Note: the PDK is modified. The flow below ran on ASAP7 with modified .lib files, in which the cells' delays, pin capacitances and power were randomly rescaled. The results are therefore not those of the original ASAP7. The other PDK files (.lef, .gds, wire RC) are unchanged.

<file path="src/rtl/ift_mmio_responder.sv">
// Taint-tracked MMIO responder: scratch register, cycle counter, console byte FIFO and stop register.
// Optional MMIO_ADDR_TAINT_EN: tainted address bits taint read data, scratch and pushed console bytes.
module ift_mmio_responder #(
    parameter int unsigned          AddrWidth = 32,
    parameter int unsigned          DataWidth = 64,
    parameter logic [AddrWidth-1:0] BaseAddr  = 32'h1000_0000,
    parameter int unsigned          FifoDepth = 8
) (
    input  logic                   clk_i,
    input  logic                   rst_ni,

    input  logic                   mmio_req_i,
    input  logic                   mmio_we_i,
    input  logic [AddrWidth-1:0]   mmio_addr_i,
    input  logic [DataWidth-1:0]   mmio_wdata_i,
    input  logic [DataWidth/8-1:0] mmio_strb_i,
    output logic [DataWidth-1:0]   mmio_rdata_o,

    input  logic                   mmio_req_i_t0,
    input  logic                   mmio_we_i_t0,
    input  logic [AddrWidth-1:0]   mmio_addr_i_t0,
    input  logic [DataWidth-1:0]   mmio_wdata_i_t0,
    input  logic [DataWidth/8-1:0] mmio_strb_i_t0,
    output logic [DataWidth-1:0]   mmio_rdata_o_t0,

    output logic                   cons_valid_o,
    input  logic                   cons_ready_i,
    output logic [7:0]             cons_data_o,
    output logic [7:0]             cons_data_o_t0,

    output logic                   stop_o,
    output logic [31:0]            stop_code_o
);

    localparam int unsigned PtrW  = $clog2(FifoDepth);
    localparam int unsigned CntW  = PtrW + 1;
    localparam int unsigned StrbW = DataWidth / 8;

    localparam logic [1:0] RegScratch = 2'd0;
    localparam logic [1:0] RegCycle   = 2'd1;
    localparam logic [1:0] RegConsole = 2'd2;
    localparam logic [1:0] RegStop    = 2'd3;

    // ------------------------------------------------------------------
    // Decode
    // ------------------------------------------------------------------
    logic       hit;
    logic       rd_req;
    logic       wr_req;
    logic       wr_hit;
    logic [1:0] reg_sel;
    logic       addr_tainted;

    assign hit     = mmio_req_i && (mmio_addr_i[AddrWidth-1:5] == BaseAddr[AddrWidth-1:5]);
    assign reg_sel = mmio_addr_i[4:3];
    assign rd_req  = mmio_req_i && !mmio_we_i;
    assign wr_req  = mmio_req_i && mmio_we_i;
    assign wr_hit  = hit && mmio_we_i;

`ifdef MMIO_ADDR_TAINT_EN
    assign addr_tainted = |mmio_addr_i_t0[AddrWidth-1:3];
`else
    assign addr_tainted = 1'b0;
`endif

    logic unused_inputs;
    assign unused_inputs = ^{mmio_addr_i[2:0], mmio_addr_i_t0};

    // ------------------------------------------------------------------
    // SCRATCH register and its byte-wise taint
    // ------------------------------------------------------------------
    logic [DataWidth-1:0] scratch_q;
    logic [DataWidth-1:0] scratch_t0_q;
    logic [DataWidth-1:0] scratch_d;
    logic [DataWidth-1:0] scratch_t0_d;

    always_comb begin
        scratch_d    = scratch_q;
        scratch_t0_d = scratch_t0_q;
        if (wr_hit && (reg_sel == RegScratch)) begin
            for (int i = 0; i < StrbW; i++) begin
                if (mmio_strb_i[i]) begin
                    scratch_d[8*i +: 8]    = mmio_wdata_i[8*i +: 8];
                    scratch_t0_d[8*i +: 8] = mmio_wdata_i_t0[8*i +: 8];
                end
                // A tainted enable makes the byte's content uncertain either way.
                if (mmio_strb_i_t0[i]) begin
                    scratch_t0_d[8*i +: 8] = 8'hFF;
                end
            end
            if (mmio_req_i_t0 || mmio_we_i_t0) begin
                scratch_t0_d = '1;
            end
        end
        // A tainted address could have aimed the write at SCRATCH, wherever it decoded.
        if (wr_req && addr_tainted) begin
            scratch_t0_d = '1;
        end
    end

    always_ff @(posedge clk_i) begin
        if (!rst_ni) begin
            scratch_q    <= '0;
            scratch_t0_q <= '0;
        end else begin
            scratch_q    <= scratch_d;
            scratch_t0_q <= scratch_t0_d;
        end
    end

    // ------------------------------------------------------------------
    // Free-running cycle counter
    // ------------------------------------------------------------------
    logic [63:0] cycle_q;

    always_ff @(posedge clk_i) begin
        if (!rst_ni) begin
            cycle_q <= '0;
        end else begin
            cycle_q <= cycle_q + 64'd1;
        end
    end

    // ------------------------------------------------------------------
    // Console FIFO
    // Handshake: the head byte transfers on every cycle where cons_valid_o
    // and cons_ready_i are both high; while valid is high and ready is low
    // the head data and taint hold steady and valid never drops.
    // ------------------------------------------------------------------
    logic [7:0]      fifo_data_q [FifoDepth];
    logic [7:0]      fifo_t0_q   [FifoDepth];
    logic [PtrW-1:0] wr_ptr_q;
    logic [PtrW-1:0] rd_ptr_q;
    logic [CntW-1:0] fill_q;
    logic [15:0]     dropped_q;

    logic            push_req;
    logic            push;
    logic            pop;
    logic            full;
    logic            drop;
    logic [7:0]      push_t0;

    assign full     = (fill_q == CntW'(FifoDepth));
    assign pop      = cons_valid_o && cons_ready_i;
    assign push_req = wr_hit && (reg_sel == RegConsole) && mmio_strb_i[0];
    // When full, a same-cycle pop frees the slot the push lands in.
    assign push     = push_req && (!full || pop);
    assign drop     = push_req && !push;
    assign push_t0  = addr_tainted ? 8'hFF : mmio_wdata_i_t0[7:0];

    always_ff @(posedge clk_i) begin
        if (push) begin
            fifo_data_q[wr_ptr_q] <= mmio_wdata_i[7:0];
            fifo_t0_q[wr_ptr_q]   <= push_t0;
        end
    end

    always_ff @(posedge clk_i) begin
        if (!rst_ni) begin
            wr_ptr_q  <= '0;
            rd_ptr_q  <= '0;
            fill_q    <= '0;
            dropped_q <= '0;
        end else begin
            if (push) begin
                wr_ptr_q <= wr_ptr_q + 1'b1;
            end
            if (pop) begin
                rd_ptr_q <= rd_ptr_q + 1'b1;
            end
            case ({push, pop})
                2'b10:   fill_q <= fill_q + 1'b1;
                2'b01:   fill_q <= fill_q - 1'b1;
                default: fill_q <= fill_q;
            endcase
            if (drop && (dropped_q != 16'hFFFF)) begin
                dropped_q <= dropped_q + 16'd1;
            end
        end
    end

    // Storage is not reset, so the head is masked while the FIFO is empty.
    assign cons_valid_o   = (fill_q != '0);
    assign cons_data_o    = cons_valid_o ? fifo_data_q[rd_ptr_q] : 8'h00;
    assign cons_data_o_t0 = cons_valid_o ? fifo_t0_q[rd_ptr_q]   : 8'h00;

    // ------------------------------------------------------------------
    // STOP register: first strobed write wins until reset
    // ------------------------------------------------------------------
    logic        stop_q;
    logic [31:0] stop_code_q;

    always_ff @(posedge clk_i) begin
        if (!rst_ni) begin
            stop_q      <= 1'b0;
            stop_code_q <= '0;
        end else if (wr_hit && (reg_sel == RegStop) && mmio_strb_i[0] && !stop_q) begin
            stop_q      <= 1'b1;
            stop_code_q <= mmio_wdata_i[31:0];
        end
    end

    assign stop_o      = stop_q;
    assign stop_code_o = stop_code_q;

    // ------------------------------------------------------------------
    // Read path: one registered response per read, held until the next read
    // ------------------------------------------------------------------
    logic [DataWidth-1:0] rdata_d;
    logic [DataWidth-1:0] rdata_t0_d;
    logic [DataWidth-1:0] rdata_q;
    logic [DataWidth-1:0] rdata_t0_q;

    always_comb begin
        rdata_d    = '0;
        rdata_t0_d = '0;
        if (hit) begin
            case (reg_sel)
                RegScratch: begin
                    rdata_d    = scratch_q;
                    rdata_t0_d = scratch_t0_q;
                end
                RegCycle:   rdata_d = cycle_q;
                RegConsole: rdata_d = {16'b0, dropped_q, {(32-CntW){1'b0}}, fill_q};
                RegStop:    rdata_d = {{(DataWidth-1){1'b0}}, stop_q};
                default:    rdata_d = '0;
            endcase
            // A tainted strobe or direction means the response itself may not exist.
            if (mmio_req_i_t0 || mmio_we_i_t0) begin
                rdata_t0_d = '1;
            end
        end
        if (addr_tainted) begin
            rdata_t0_d = '1;
        end
    end

    always_ff @(posedge clk_i) begin
        if (!rst_ni) begin
            rdata_q    <= '0;
            rdata_t0_q <= '0;
        end else if (rd_req) begin
            rdata_q    <= rdata_d;
            rdata_t0_q <= rdata_t0_d;
        end
    end

    assign mmio_rdata_o    = rdata_q;
    assign mmio_rdata_o_t0 = rdata_t0_q;

endmodule
</file>
<file path="config.mk">
export PLATFORM = asap7
export DESIGN_NAME = ift_mmio_responder
export DESIGN_NICKNAME = d
export VERILOG_FILES = /design/src/rtl/ift_mmio_responder.sv
export SDC_FILE = /design/constraint.sdc
export NUM_CORES = 1
export LEC_CHECK = 0
export BUFFER_PORTS_ARGS = -buffer_cell BUFx4_ASAP7_75t_R
export CORE_MARGIN = 2.5
export CORE_UTILIZATION = 58
export CORNER = WC
export DETAILED_ROUTE_END_ITERATION = 6
export HOLD_SLACK_MARGIN = 15.0
export PLACE_DENSITY_LB_ADDON = 0.1
export SYNTH_ARGS = -nofsm -noshare
export SYNTH_HDL_FRONTEND = slang
export SYNTH_SLANG_ARGS = --single-unit
export WC_NLDM_LIB_FILES = /design/modified/asap7sc7p5t_AO_RVT_SS_nldm_211120.lib /design/modified/asap7sc7p5t_INVBUF_RVT_SS_nldm_220122.lib /design/modified/asap7sc7p5t_OA_RVT_SS_nldm_211120.lib /design/modified/asap7sc7p5t_SIMPLE_RVT_SS_nldm_211120.lib /design/modified/asap7sc7p5t_SEQ_RVT_SS_nldm_220123.lib
</file>
<file path="constraint.sdc">
# times in ps, capacitances in fF
create_clock -name clk_i -period 1140 [get_ports clk_i]
set_input_delay 0 -clock clk_i [delete_from_list [all_inputs] [get_ports clk_i]]
set_output_delay 0 -clock clk_i [all_outputs]
set_load 2 [all_outputs]
</file>
<file path="asap7_excerpts/config.mk">
# From asap7/config.mk (excerpt)
# The design's config.mk overrides what is set with ?=.
export DONT_USE_CELLS          = *x1p*_ASAP7* *xp*_ASAP7*
export DONT_USE_CELLS          += SDF* ICG*
export IO_PLACER_H             ?= M4
export IO_PLACER_V             ?= M5
export PLACE_DENSITY ?= 0.60
export MIN_ROUTING_LAYER       ?= M2
export MIN_CLK_ROUTING_LAYER   ?= M4
export MAX_ROUTING_LAYER       ?= M7
</file>
<file path="asap7_excerpts/tech.lef">
# From asap7/lef/asap7_tech_1x_201209.lef (excerpt)
LAYER M1
  TYPE ROUTING ;
  DIRECTION VERTICAL ;
  PITCH 0.036 ;
  WIDTH 0.018 ;
END M1
LAYER M2
  TYPE ROUTING ;
  DIRECTION HORIZONTAL ;
  WIDTH 0.018 ;
  PITCH 0.045 0.036 ;
END M2
LAYER M3
  TYPE ROUTING ;
  DIRECTION VERTICAL ;
  PITCH 0.036 ;
  WIDTH 0.018 ;
END M3
LAYER M4
  TYPE ROUTING ;
  DIRECTION HORIZONTAL ;
  PITCH 0.048 ;
  WIDTH 0.024 ;
END M4
LAYER M5
  TYPE ROUTING ;
  DIRECTION VERTICAL ;
  PITCH 0.048 ;
  WIDTH 0.024 ;
END M5
LAYER M6
  TYPE ROUTING ;
  DIRECTION HORIZONTAL ;
  PITCH 0.064 ;
  WIDTH 0.032 ;
END M6
LAYER M7
  TYPE ROUTING ;
  DIRECTION VERTICAL ;
  PITCH 0.064 ;
  WIDTH 0.032 ;
  TYPE ROUTING ;
  DIRECTION VERTICAL ;
END M7
# From asap7/lef/asap7sc7p5t_28_R_1x_220121a.lef (excerpt)
SITE asap7sc7p5t
  CLASS CORE ;
  SIZE 0.054 BY 0.270 ;
END asap7sc7p5t
</file>
<file path="asap7_excerpts/setRC.tcl">
# From asap7/setRC.tcl (excerpt)
# kohm/um and fF/um, for estimates until the routed wires are extracted.
set_layer_rc -layer M2 -resistance 4.62311E-02 -capacitance 1.84542E-01
set_layer_rc -layer M3 -resistance 3.63251E-02 -capacitance 1.53955E-01
set_layer_rc -layer M4 -resistance 2.03083E-02 -capacitance 1.89434E-01
set_layer_rc -layer M5 -resistance 1.93005E-02 -capacitance 1.71593E-01
set_layer_rc -layer M6 -resistance 1.18619E-02 -capacitance 1.76146E-01
set_layer_rc -layer M7 -resistance 1.25311E-02 -capacitance 1.47030E-01
set_wire_rc -signal -resistance 3.23151E-02 -capacitance 1.73323E-01
set_wire_rc -clock -resistance 5.13971E-02 -capacitance 1.44549E-01
</file>
<file path="asap7_excerpts/modified/cells.lib">
/* modified .lib (not the original values) */
/* Excerpt of the modified library that the flow read. Cells: for some kinds of gate, the type with
   the most instances after synthesis. Some cells of the worst setup path after layout are included.
   Delay tables are given for some arcs of that path, cut to the rows and columns near its slews and
   loads. Of an arc's conditions, only those that set its delay on the path are kept. Further tables
   are examples, with their first few index points only. All files have the units and conditions of
   the first. Other cells, attributes and tables are omitted. */
/* /design/modified/asap7sc7p5t_AO_RVT_SS_nldm_211120.lib (modified) */
library (asap7sc7p5t_AO_RVT_SS_nldm_211120) {
  delay_model : table_lookup;
  capacitive_load_unit (1,ff);
  leakage_power_unit : "1pW";
  time_unit : "1ps";
  voltage_unit : "1V";
  nom_voltage : 0.63;
  lu_table_template (delay_template_7x7_x1) {
    variable_1 : input_net_transition;
    variable_2 : total_output_net_capacitance;
  }
  cell (AO21x1_ASAP7_75t_R) {
    area : 0.08748;
    leakage_power () {
      value : 638.228;
    }
    pin (Y) {
      direction : output;
      function : "(A1 * A2) + (B)";
      timing () {
        related_pin : "A1";
        timing_sense : positive_unate;
        timing_type : combinational;
        cell_rise (delay_template_7x7_x1) {
          index_1 ("5, 10, 20");
          index_2 ("0.72, 1.44");
          values ( \
            "26.4928, 32.1303", \
            "27.8486, 33.4894", \
            "30.4707, 36.0747" \
          );
        }
      }
    }
    pin (A1) {
      direction : input;
      capacitance : 0.612262;
    }
    pin (A2) {
      direction : input;
      capacitance : 0.62862;
    }
    pin (B) {
      direction : input;
      capacitance : 0.629678;
    }
  }
}
/* /design/modified/asap7sc7p5t_INVBUF_RVT_SS_nldm_220122.lib (modified) */
library (asap7sc7p5t_INVBUF_RVT_SS_nldm_211120) {
  lu_table_template (delay_template_7x7_x1) {
    variable_1 : input_net_transition;
    variable_2 : total_output_net_capacitance;
  }
  cell (BUFx2_ASAP7_75t_R) {
    area : 0.0729;
    leakage_power () {
      value : 1546.44;
    }
    pin (Y) {
      direction : output;
      function : "A";
    }
    pin (A) {
      direction : input;
      capacitance : 0.602735;
    }
  }
  cell (BUFx4_ASAP7_75t_R) {
    area : 0.10206;
    pin (Y) {
      direction : output;
      function : "A";
      timing () {
        related_pin : "A";
        timing_sense : positive_unate;
        timing_type : combinational;
        cell_fall (delay_template_7x7_x1) {
          index_1 ("40, 80, 160");
          index_2 ("2.88, 5.76");
          values ( \
            "94.1674, 104.069", \
            "119.185, 129.263", \
            "155.345, 166.565" \
          );
        }
      }
    }
    pin (A) {
      direction : input;
      capacitance : 0.608548;
    }
  }
  cell (INVx1_ASAP7_75t_R) {
    area : 0.04374;
    leakage_power () {
      value : 381.865;
    }
    pin (Y) {
      direction : output;
      function : "!A";
      timing () {
        related_pin : "A";
        timing_sense : negative_unate;
        timing_type : combinational;
        cell_rise (delay_template_7x7_x1) {
          index_1 ("5, 10");
          index_2 ("0.72, 1.44");
          values ( \
            "16.3944, 24.1284", \
            "19.3141, 27.1014" \
          );
        }
      }
    }
    pin (A) {
      direction : input;
      capacitance : 0.700307;
    }
  }
}
/* /design/modified/asap7sc7p5t_OA_RVT_SS_nldm_211120.lib (modified) */
library (asap7sc7p5t_OA_RVT_SS_nldm_211120) {
  lu_table_template (delay_template_7x7_x1) {
    variable_1 : input_net_transition;
    variable_2 : total_output_net_capacitance;
  }
  power_lut_template (power_template_7x7_x1) {
    variable_1 : input_transition_time;
    variable_2 : total_output_net_capacitance;
  }
  cell (OA211x2_ASAP7_75t_R) {
    area : 0.11664;
    leakage_power () {
      value : 1683.54;
    }
    pin (Y) {
      direction : output;
      function : "(A1 * B * C) + (A2 * B * C)";
      timing () {
        related_pin : "C";
        timing_sense : positive_unate;
        timing_type : combinational;
        when : "(A1 * A2 * B)";
        cell_fall (delay_template_7x7_x1) {
          index_1 ("20, 40, 80");
          index_2 ("1.44, 2.88");
          values ( \
            "71.1018, 78.5265", \
            "79.8607, 87.2438", \
            "97.6281, 104.918" \
          );
        }
      }
      internal_power () {
        related_pin : "C";
        when : "(!A1 * A2 * B)";
        rise_power (power_template_7x7_x1) {
          index_1 ("5, 10");
          index_2 ("1.44, 2.88, 5.76");
          values ( \
            "0.106711, 0.109507, 0.113483", \
            "0.106209, 0.109014, 0.113027" \
          );
        }
      }
    }
    pin (A1) {
      direction : input;
      capacitance : 0.533971;
    }
    pin (A2) {
      direction : input;
      capacitance : 0.568056;
    }
    pin (B) {
      direction : input;
      capacitance : 0.430632;
    }
    pin (C) {
      direction : input;
      capacitance : 0.442684;
    }
  }
}
/* /design/modified/asap7sc7p5t_SIMPLE_RVT_SS_nldm_211120.lib (modified) */
library (asap7sc7p5t_SIMPLE_RVT_SS_nldm_211120) {
  lu_table_template (delay_template_7x7_x1) {
    variable_1 : input_net_transition;
    variable_2 : total_output_net_capacitance;
  }
  power_lut_template (power_template_7x7_x1) {
    variable_1 : input_transition_time;
    variable_2 : total_output_net_capacitance;
  }
  cell (AND2x2_ASAP7_75t_R) {
    area : 0.08748;
    leakage_power () {
      value : 993.722;
    }
    pin (Y) {
      direction : output;
      function : "(A * B)";
    }
    pin (A) {
      direction : input;
      capacitance : 0.416171;
    }
    pin (B) {
      direction : input;
      capacitance : 0.456061;
    }
  }
  cell (AND3x1_ASAP7_75t_R) {
    area : 0.08748;
    pin (Y) {
      direction : output;
      function : "(A * B * C)";
      timing () {
        related_pin : "C";
        timing_sense : positive_unate;
        timing_type : combinational;
        cell_fall (delay_template_7x7_x1) {
          index_1 ("20, 40");
          index_2 ("1.44, 2.88");
          values ( \
            "49.3292, 60.8519", \
            "59.562, 71.1101" \
          );
        }
      }
    }
    pin (A) {
      direction : input;
      capacitance : 0.510261;
    }
    pin (B) {
      direction : input;
      capacitance : 0.475354;
    }
    pin (C) {
      direction : input;
      capacitance : 0.474619;
    }
  }
  cell (FAx1_ASAP7_75t_R) {
    area : 0.20412;
    leakage_power () {
      value : 1523.26;
    }
    pin (CON) {
      direction : output;
      function : "(!A * !B) + (!A * !CI) + (!B * !CI)";
      timing () {
        related_pin : "A";
        timing_sense : negative_unate;
        timing_type : combinational;
        cell_rise (delay_template_7x7_x1) {
          index_1 ("5, 10, 20");
          index_2 ("0.72, 1.44");
          values ( \
            "29.6046, 39.0754", \
            "31.3339, 40.8337", \
            "34.3885, 43.922" \
          );
        }
      }
    }
    pin (SN) {
      direction : output;
      function : "(A * B * !CI) + (A * !B * CI) + (!A * B * CI) + (!A * !B * !CI)";
    }
    pin (A) {
      direction : input;
      capacitance : 2.23629;
    }
    pin (B) {
      direction : input;
      capacitance : 2.44689;
    }
    pin (CI) {
      direction : input;
      capacitance : 1.85681;
    }
  }
  cell (NAND2x1_ASAP7_75t_R) {
    area : 0.08748;
    leakage_power () {
      value : 438.557;
    }
    pin (Y) {
      direction : output;
      function : "(!A) + (!B)";
      timing () {
        related_pin : "B";
        timing_sense : negative_unate;
        timing_type : combinational;
        cell_fall (delay_template_7x7_x1) {
          index_1 ("160, 320");
          index_2 ("0.72, 1.44, 2.88");
          values ( \
            "42.5594, 57.0477, 79.6413", \
            "51.975, 71.7275, 103.139" \
          );
        }
      }
      internal_power () {
        related_pin : "B";
        rise_power (power_template_7x7_x1) {
          index_1 ("5, 10, 20");
          index_2 ("0.72, 1.44, 2.88");
          values ( \
            "0.140899, 0.145306, 0.148512", \
            "0.135112, 0.14063, 0.144452", \
            "0.130619, 0.133595, 0.139167" \
          );
        }
      }
    }
    pin (A) {
      direction : input;
      capacitance : 1.23936;
    }
    pin (B) {
      direction : input;
      capacitance : 1.23875;
    }
  }
  cell (NOR2x1_ASAP7_75t_R) {
    area : 0.08748;
    leakage_power () {
      value : 716.841;
    }
    pin (Y) {
      direction : output;
      function : "(!A * !B)";
      timing () {
        related_pin : "A";
        timing_sense : negative_unate;
        timing_type : combinational;
        cell_rise (delay_template_7x7_x1) {
          index_1 ("5, 10, 20");
          index_2 ("0.72, 1.44");
          values ( \
            "13.8053, 18.4089", \
            "15.421, 20.0588", \
            "18.2182, 22.8906" \
          );
        }
      }
    }
    pin (A) {
      direction : input;
      capacitance : 0.977813;
    }
    pin (B) {
      direction : input;
      capacitance : 0.99388;
    }
  }
  cell (OR3x1_ASAP7_75t_R) {
    area : 0.08748;
    leakage_power () {
      value : 757.096;
    }
    pin (Y) {
      direction : output;
      function : "(A) + (B) + (C)";
      timing () {
        related_pin : "C";
        timing_sense : positive_unate;
        timing_type : combinational;
        cell_fall (delay_template_7x7_x1) {
          index_1 ("20, 40");
          index_2 ("0.72, 1.44");
          values ( \
            "68.046, 76.1619", \
            "73.4434, 81.5496" \
          );
        }
      }
    }
    pin (A) {
      direction : input;
      capacitance : 0.697457;
    }
    pin (B) {
      direction : input;
      capacitance : 0.648847;
    }
    pin (C) {
      direction : input;
      capacitance : 0.649508;
    }
  }
  cell (XOR2x2_ASAP7_75t_R) {
    area : 0.16038;
    leakage_power () {
      value : 1744.51;
    }
    pin (Y) {
      direction : output;
      function : "(A * !B) + (!A * B)";
      timing () {
        related_pin : "A";
        timing_sense : positive_unate;
        timing_type : combinational;
        when : "!B";
        cell_rise (delay_template_7x7_x1) {
          index_1 ("5, 10");
          index_2 ("1.44, 2.88");
          values ( \
            "43.4114, 51.4354", \
            "45.3256, 53.3324" \
          );
        }
      }
    }
    pin (A) {
      direction : input;
      capacitance : 1.18616;
    }
    pin (B) {
      direction : input;
      capacitance : 1.26162;
    }
  }
}
/* /design/modified/asap7sc7p5t_SEQ_RVT_SS_nldm_220123.lib (modified) */
library (asap7sc7p5t_SEQ_RVT_SS_nldm_220123) {
  lu_table_template (delay_template_7x7) {
    variable_1 : input_net_transition;
    variable_2 : total_output_net_capacitance;
  }
  power_lut_template (passive_power_template_7x1) {
    variable_1 : input_transition_time;
  }
  cell (DFFHQNx1_ASAP7_75t_R) {
    area : 0.2916;
    leakage_power () {
      value : 2392.66;
    }
    pin (QN) {
      direction : output;
      function : "IQN";
    }
    pin (CLK) {
      direction : input;
      capacitance : 0.437705;
      internal_power () {
        when : "(!D * !QN)";
        fall_power (passive_power_template_7x1) {
          index_1 ("5, 10, 20");
          values ( \
            "0.406172, 0.404279, 0.400592" \
          );
        }
      }
    }
    pin (D) {
      direction : input;
      capacitance : 0.514231;
    }
    ff (IQN,IQNN) {
      clocked_on : "CLK";
      next_state : "!D";
    }
  }
  cell (DFFHQNx3_ASAP7_75t_R) {
    area : 0.32076;
    pin (QN) {
      direction : output;
      function : "IQN";
      timing () {
        related_pin : "CLK";
        timing_sense : non_unate;
        timing_type : rising_edge;
        cell_rise (delay_template_7x7) {
          index_1 ("20, 40, 80");
          index_2 ("23.04, 46.08, 92.16");
          values ( \
            "177.656, 235.957, 347.474", \
            "185.276, 243.576, 355.096", \
            "196.986, 255.287, 366.806" \
          );
        }
      }
    }
    pin (CLK) {
      direction : input;
      capacitance : 0.438525;
    }
    pin (D) {
      direction : input;
      capacitance : 0.514539;
    }
    ff (IQN,IQNN) {
      clocked_on : "CLK";
      next_state : "!D";
    }
  }
}
</file>
Results with the modified .lib:
# After elaboration in Yosys (flattened, before gate mapping)
# Memory sizes are Yosys's and may differ from the RTL's. A register that Yosys moved wholly into a read port is not among the register bits.
# Index checks and enable logic that the tools add are counted.
[totals]
ramBits = 128
mem_count = 2
register_bits = 379
[mem_list]
columns = ["memory", "words", "word_bits", "rd", "rd_ports_with_merged_regs", "wr", "line", "source"]
rows = [
  ["fifo_data_q", 8, 8, 1, 1, 1, "130", "logic [7:0] fifo_data_q [FifoDepth];"],
  ["fifo_t0_q", 8, 8, 1, 1, 1, "131", "logic [7:0] fifo_t0_q [FifoDepth];"],
]
[classes]
n_eq_ne = 8
muxes = 31
reduce_logical = 46
add_sub_neg = 6
[ops]
columns = ["op", "count"]
rows = [
  ["$mux W64", 5],
  ["$pmux W64 S4", 1],
  ["$mux W8", 18],
  ["$add A64 B1 Y64 const B", 1],
  ["$reduce_and A2 Y1", 16],
  ["$eq A27 B24 Y1 const B", 1],
  ["$reduce_bool A3 Y1", 8],
  ["$add A16 B1 Y16 const B", 1],
  ["$ne A16 B16 Y1 const B", 1],
  ["$logic_and A1 B1 Y1", 13],
  ["$mux W3", 4],
  ["$pmux W4 S2", 1],
  ["$add A3 B1 Y3 const B", 2],
  ["$eq A2 B2 Y1 const B", 3],
  ["$add A4 B1 Y4 const B", 1],
  ["$eq A2 B1 Y1 const B", 2],
  ["$eq A4 B4 Y1 const B", 1],
  ["$logic_not A1 Y1", 4],
  ["$reduce_bool A4 Y1", 1],
  ["$sub A4 B1 Y4 const B", 1],
  ["$logic_not A2 Y1", 1],
  ["$logic_or A1 B1 Y1", 2],
  ["$mux W1", 2],
  ["$reduce_bool A2 Y1", 1],
]

# Depth between registers and ports, before layout
[depth]
depth_word = 9
ltp_mapped = 12
depth_no_buf = 10

# Worst setup path after synthesis
# Ideal clock, no wire load.
[synth_path]
path_type = "register to register"
start = "reg cycle_q[0]"
end = "reg cycle_q[40]"
arrival_ps = 859.7
synth_period_minus_slack_ps = 893.3
setup_time_ps = 33.6
path_stages_with_launch = 9
slack_ps = 246.7
cell_sequence = "DFFHQNx1 -> OR5x1 -> OR3x1 -> BUFx3 -> OR3x2 -> BUFx3 -> OR3x1 -> XOR2x2 -> AND2x2"
[synth_via]
elab_chain_cells = 1
[synth_rtl]
columns = ["item", "line", "source"]
rows = [
  ["from (decl)", "114", "logic [63:0] cycle_q;"],
  ["from (signal assigned)", "120", "cycle_q <= cycle_q + 64'd1;"],
  ["$add A64 B1 Y64", "120", ""],
]
# Every way passes these cells.
# A chain may end at the register's enable or synchronous reset.

# Cells and area after synthesis, for the excerpt's cell types
[synth_cell_usage]
columns = ["cell_type", "count", "total_area_um2"]
rows = [
  ["DFFHQNx1", 510, 148.716],
  ["NAND2x1", 396, 34.642],
  ["INVx1", 312, 13.647],
  ["OA211x2", 284, 33.126],
  ["BUFx2", 170, 12.393],
  ["AND2x2", 167, 14.609],
  ["OR3x1", 85, 7.436],
  ["AO21x1", 67, 5.861],
  ["AND3x1", 64, 5.599],
  ["NOR2x1", 13, 1.137],
  ["XOR2x2", 10, 1.604],
  ["FAx1", 1, 0.204],
  ["BUFx4", 1, 0.102],
  ["types not in the excerpt (20)", 550, 62.563],
  ["all cells", 2630, 341.639],
]

# Worst setup path after layout, arc by arc
# Loads are pin plus wire capacitance. Wire resistance can move a delay away from a plain table lookup.
[layout_launch]
path_type = "register to output"
launch_clock_arrival_ps = 291.3
[layout_arcs]
columns = ["cell_type", "arc", "edge_in_out", "input_wire_delay_ps", "in_slew_ps", "load_fF", "arc_delay_ps", "t_out_ps"]
rows = [
  ["DFFHQNx3", "CLK->QN", "rise->rise", 0.0, 48.3, 38.45, 220.6, 511.9],
  ["BUFx10", "A->Y", "rise->rise", 9.0, 251.0, 57.97, 205.8, 726.8],
  ["NAND2x1", "B->Y", "rise->fall", 13.0, 195.8, 0.55, 41.0, 780.8],
  ["OA211x2", "C->Y", "fall->fall", 0.0, 59.7, 0.85, 85.6, 866.4],
  ["OR3x1", "C->Y", "fall->fall", 0.1, 28.5, 0.51, 68.0, 934.5],
  ["AND3x1", "C->Y", "fall->fall", 0.0, 30.1, 1.82, 57.3, 991.9],
  ["BUFx4", "A->Y", "fall->fall", 0.4, 43.3, 2.27, 94.1, 1086.4],
]
[layout_path_end]
arrival_ps = 1086.6
t_required_ps = 1140.0
slack_ps = 53.4

Results with the modified .lib:
==> reports/summary.txt <==
Post-Layout Cell Count: 3,863
Distinct cells, synth: 33
Yosys reg bits: 510
WS Path Type: flip-flop to primary output
routed wl M4: 1080 um
core area: 581 um2
Worst IR Drop VDD: 1210 uV
num ports: 393
Min Clock Period, post-route: 1087 ps
Area Growth Syn to Fin: 29.6%
Reg2Reg Setup Slack: 126 ps
R2R depth: 7
post-synthesis sequential area ratio: 43.5%
Worst-path clk slew: 54 ps
Final ANT Viol Nets: 0
Finished Cell Area: 443 um2
area of the mapped netlist: 342 um2
GPL Wtd Cong: 0.573
most frequent cells in the layout: BUFx2, DFFHQNx1, NAND2x1, BUFx4, INVx1
final slew viol count: 2
final core utilization: 76.1%
setup bufs post-CTS: 0
Worst path slowest cell: DFFHQNx3
1st-pass router iterations: 4
Cells after DPL: 2,996
Pwr Density: 1860 mW/mm2
Worst R2R Start: cycle_q[0]
hold crit path type: primary input to flip-flop
Fmax: 0.920 GHz
Die Y-Extent: 29.3 um
Crit. End Element: primary output
Hold Path End: scratch_q[36]
die width: 29.3 um
Power Total: 0.823 mW
Crit path largest cell delay: 221 ps
fin nets: 3,885
sw power: 0.215 mW
CTS Sinks: 510
failing checks: max-slew violations
Worst Hold Path Cells: 5
switching part of the total: 26.2%
drt first-iter violations: 723
power share of the clock group: 36.6%
vias per cell: 7.36
Reg-to-Reg End: cycle_q[45]
Final HPWL DP: 5500 um
crit path cell chain: BUFx10 -> NAND2x1 -> OA211x2 -> OR3x1 -> AND3x1 -> BUFx4
internal power: 0.603 mW
Yosys warning total: 1
M3 WL: 4590 um
WP buf/inv: 2
Crit path arrival time: 1087 ps
PortBufs: 357
RSZ-0062 raised after global routing: no
number of global-route vias before repair: 25,100
largest net degree at the start of global routing: 115
row count: 89
period utilisation layout: 95.3%
Post-DP Area: 371 um2
final hold vios: 0
leakage power: 4930 nW
Comb pwr share: 17.3%
drt wl/cell: 2.43 um
total of fill cells in the finished design: 2,534
GR Overflow Total: 0
diode count: 0
M2 WL: 3250 um
CTS root buffer: BUFx8
worst-case clock buffer depth: 3
vias: 28,400
Fin Setup TNS: 0 ps
CP required: 1140 ps
commonest non-fill, non-tap cell in the layout: BUFx2
Synth Net Count: 2,846
global-route wire length before repair: 13,400 um
max-cap violations: 0
largest fanout on the critical path: 55
skew final: 35.5 ps
Clock Latency Late Sink: 298 ps
cells after synthesis: 2,630
status: finished, violations left
Rel. slew slack: -0.0646%
die area: 857 um2
Reg power frac: 46.2%
CTS H-tree lvls: 1
CTS tree: built
syn_area_per_cell: 0.130 um2
CTS buffer count: 26
fraction of layout cells with a size suffix above 1: 54.8%
Remaining DRCs: 0
Hold Crit Start: mmio_strb_i[4]
gr usage total: 11.8%
Crit path max-delay family: buffers and inverters
final setup fails: 0
Post-Route WL: 9370 um
Startpoint Class: flip-flop
Least-Margin Pin Slew: 320 ps
initial core utilization: 58.8%
==> routing by layer <==
metal	share of wire (%)	global-route usage [%]
M2	35	26.1
M3	49	24.4
M5	4.6	2.88
M4	12	3.77
M6	0.075	0
M7	0.064	0
==> cell usage after synthesis, drive strengths merged <==
cell,n,area [um2]
DFFHQN,510,149
NAND2,396,34.6
INV,312,13.6
OA211,284,33.1
OA21,242,24.7
BUF,209,16.6
AND2,167,14.6
OR3,86,7.54
OAI22,84,12.2
AO21,67,5.86
AND3,64,5.60
OR4,55,5.61
OAI21,38,4.43
OR2,22,1.92
OR5,20,2.33
OA22,19,2.77
AOI21,14,1.63
NOR2,13,1.14
XOR2,10,1.60
NOR3,4,0.642
XNOR2,4,0.642
AND5,3,0.350
AND4,2,0.204
AO31,1,0.233
AOI211,1,0.175
AOI221,1,0.204
FA,1,0.204
OA31,1,0.219
==> worst register-to-register path: stages (launching register included) <==
cell and delay, ps:
DFFHQNx1 133, OR5x1 155, OR3x1 149, OR3x2 145
BUFx2 132, OR4x1 135, XOR2x2 86, AND2x2 47
==> repair_timing <==
action,in CTS,in global routing
hold buffers,610,206
setup endpoints to repair,0,10
endpoints found under the hold margin,463,70
==> area by class of cell <==
| class | count | area, um2 | share of cell area (%) |
|---|---|---|---|
| clock buffer | 37 | 9.55 | 2.16 |
| clock inverter | 7 | 0.831 | 0.188 |
| inverter | 312 | 13.7 | 3.10 |
| multi-input combinational | 1599 | 163 | 36.7 |
| sequential | 510 | 149 | 33.6 |
| tap | 178 | 5.19 | 1.17 |
| timing repair buffer | 1220 | 102 | 23.0 |
==> worst max-delay path by stage <==
stage | startpoint | endpoint | slack (ps) | depth (start not counted)
detailed placement | cycle_q[0] | cycle_q[45] | 145 | 7
global route | flip-flop | cons_data_o_t0[6] | 9 | 6
floorplan | cycle_q[0] | cycle_q[40] | 247 | 8
CTS | flip-flop | cons_data_o_t0[7] | 12 | 6
global placement | cycle_q[0] | cycle_q[50] | 153 | 7
finish | flip-flop | cons_data_o_t0[6] | 53 | 6
==> power groups by stage <==
stage | Combinational, mW | Clock, mW | Sequential, mW
6_report | 0.142 | 0.301 | 0.380
5_1_grt | 0.148 | 0.313 | 0.381
4_1_cts | 0.134 | 0.302 | 0.380
3_5_place_dp | 0.111 | 0 | 0.397
3_3_place_gp | 0.111 | 0 | 0.397
2_1_floorplan | 0.0724 | 0 | 0.393
==> sequential cells by signal, indices dropped and copies added (netlist names), 16 cells and up, named ones only <==
name             count
dropped_q           16
fifo_data_q         64
cycle_q             64
mmio_rdata_o        64
scratch_q           64
scratch_t0_q        64
mmio_rdata_o_t0     64
stop_code_o         32
fifo_t0_q           64
==> stage by stage <==
step / worst slack, ps / hold slack, ps
final: 53.4 / 20.8
after global routing: 8.88 / 15.4
after CTS: 12.2 / -67.1
after detailed placement: 145 / 96.8
after global placement: 153 / 96.2
after floorplan: 247 / 37.5
==> cells by family after synthesis <==
| family | synth area share, % |
|---|---|
| AOI/OAI and AO/OA | 25.1 |
| adders and majority gates | 0.0597 |
| xor gates and xnor gates | 0.657 |
| DFF | 43.5 |
| and+or+nand+nor | 21.8 |
| buffers and inverters | 8.86 |
Power figures use the tool's default switching activity.
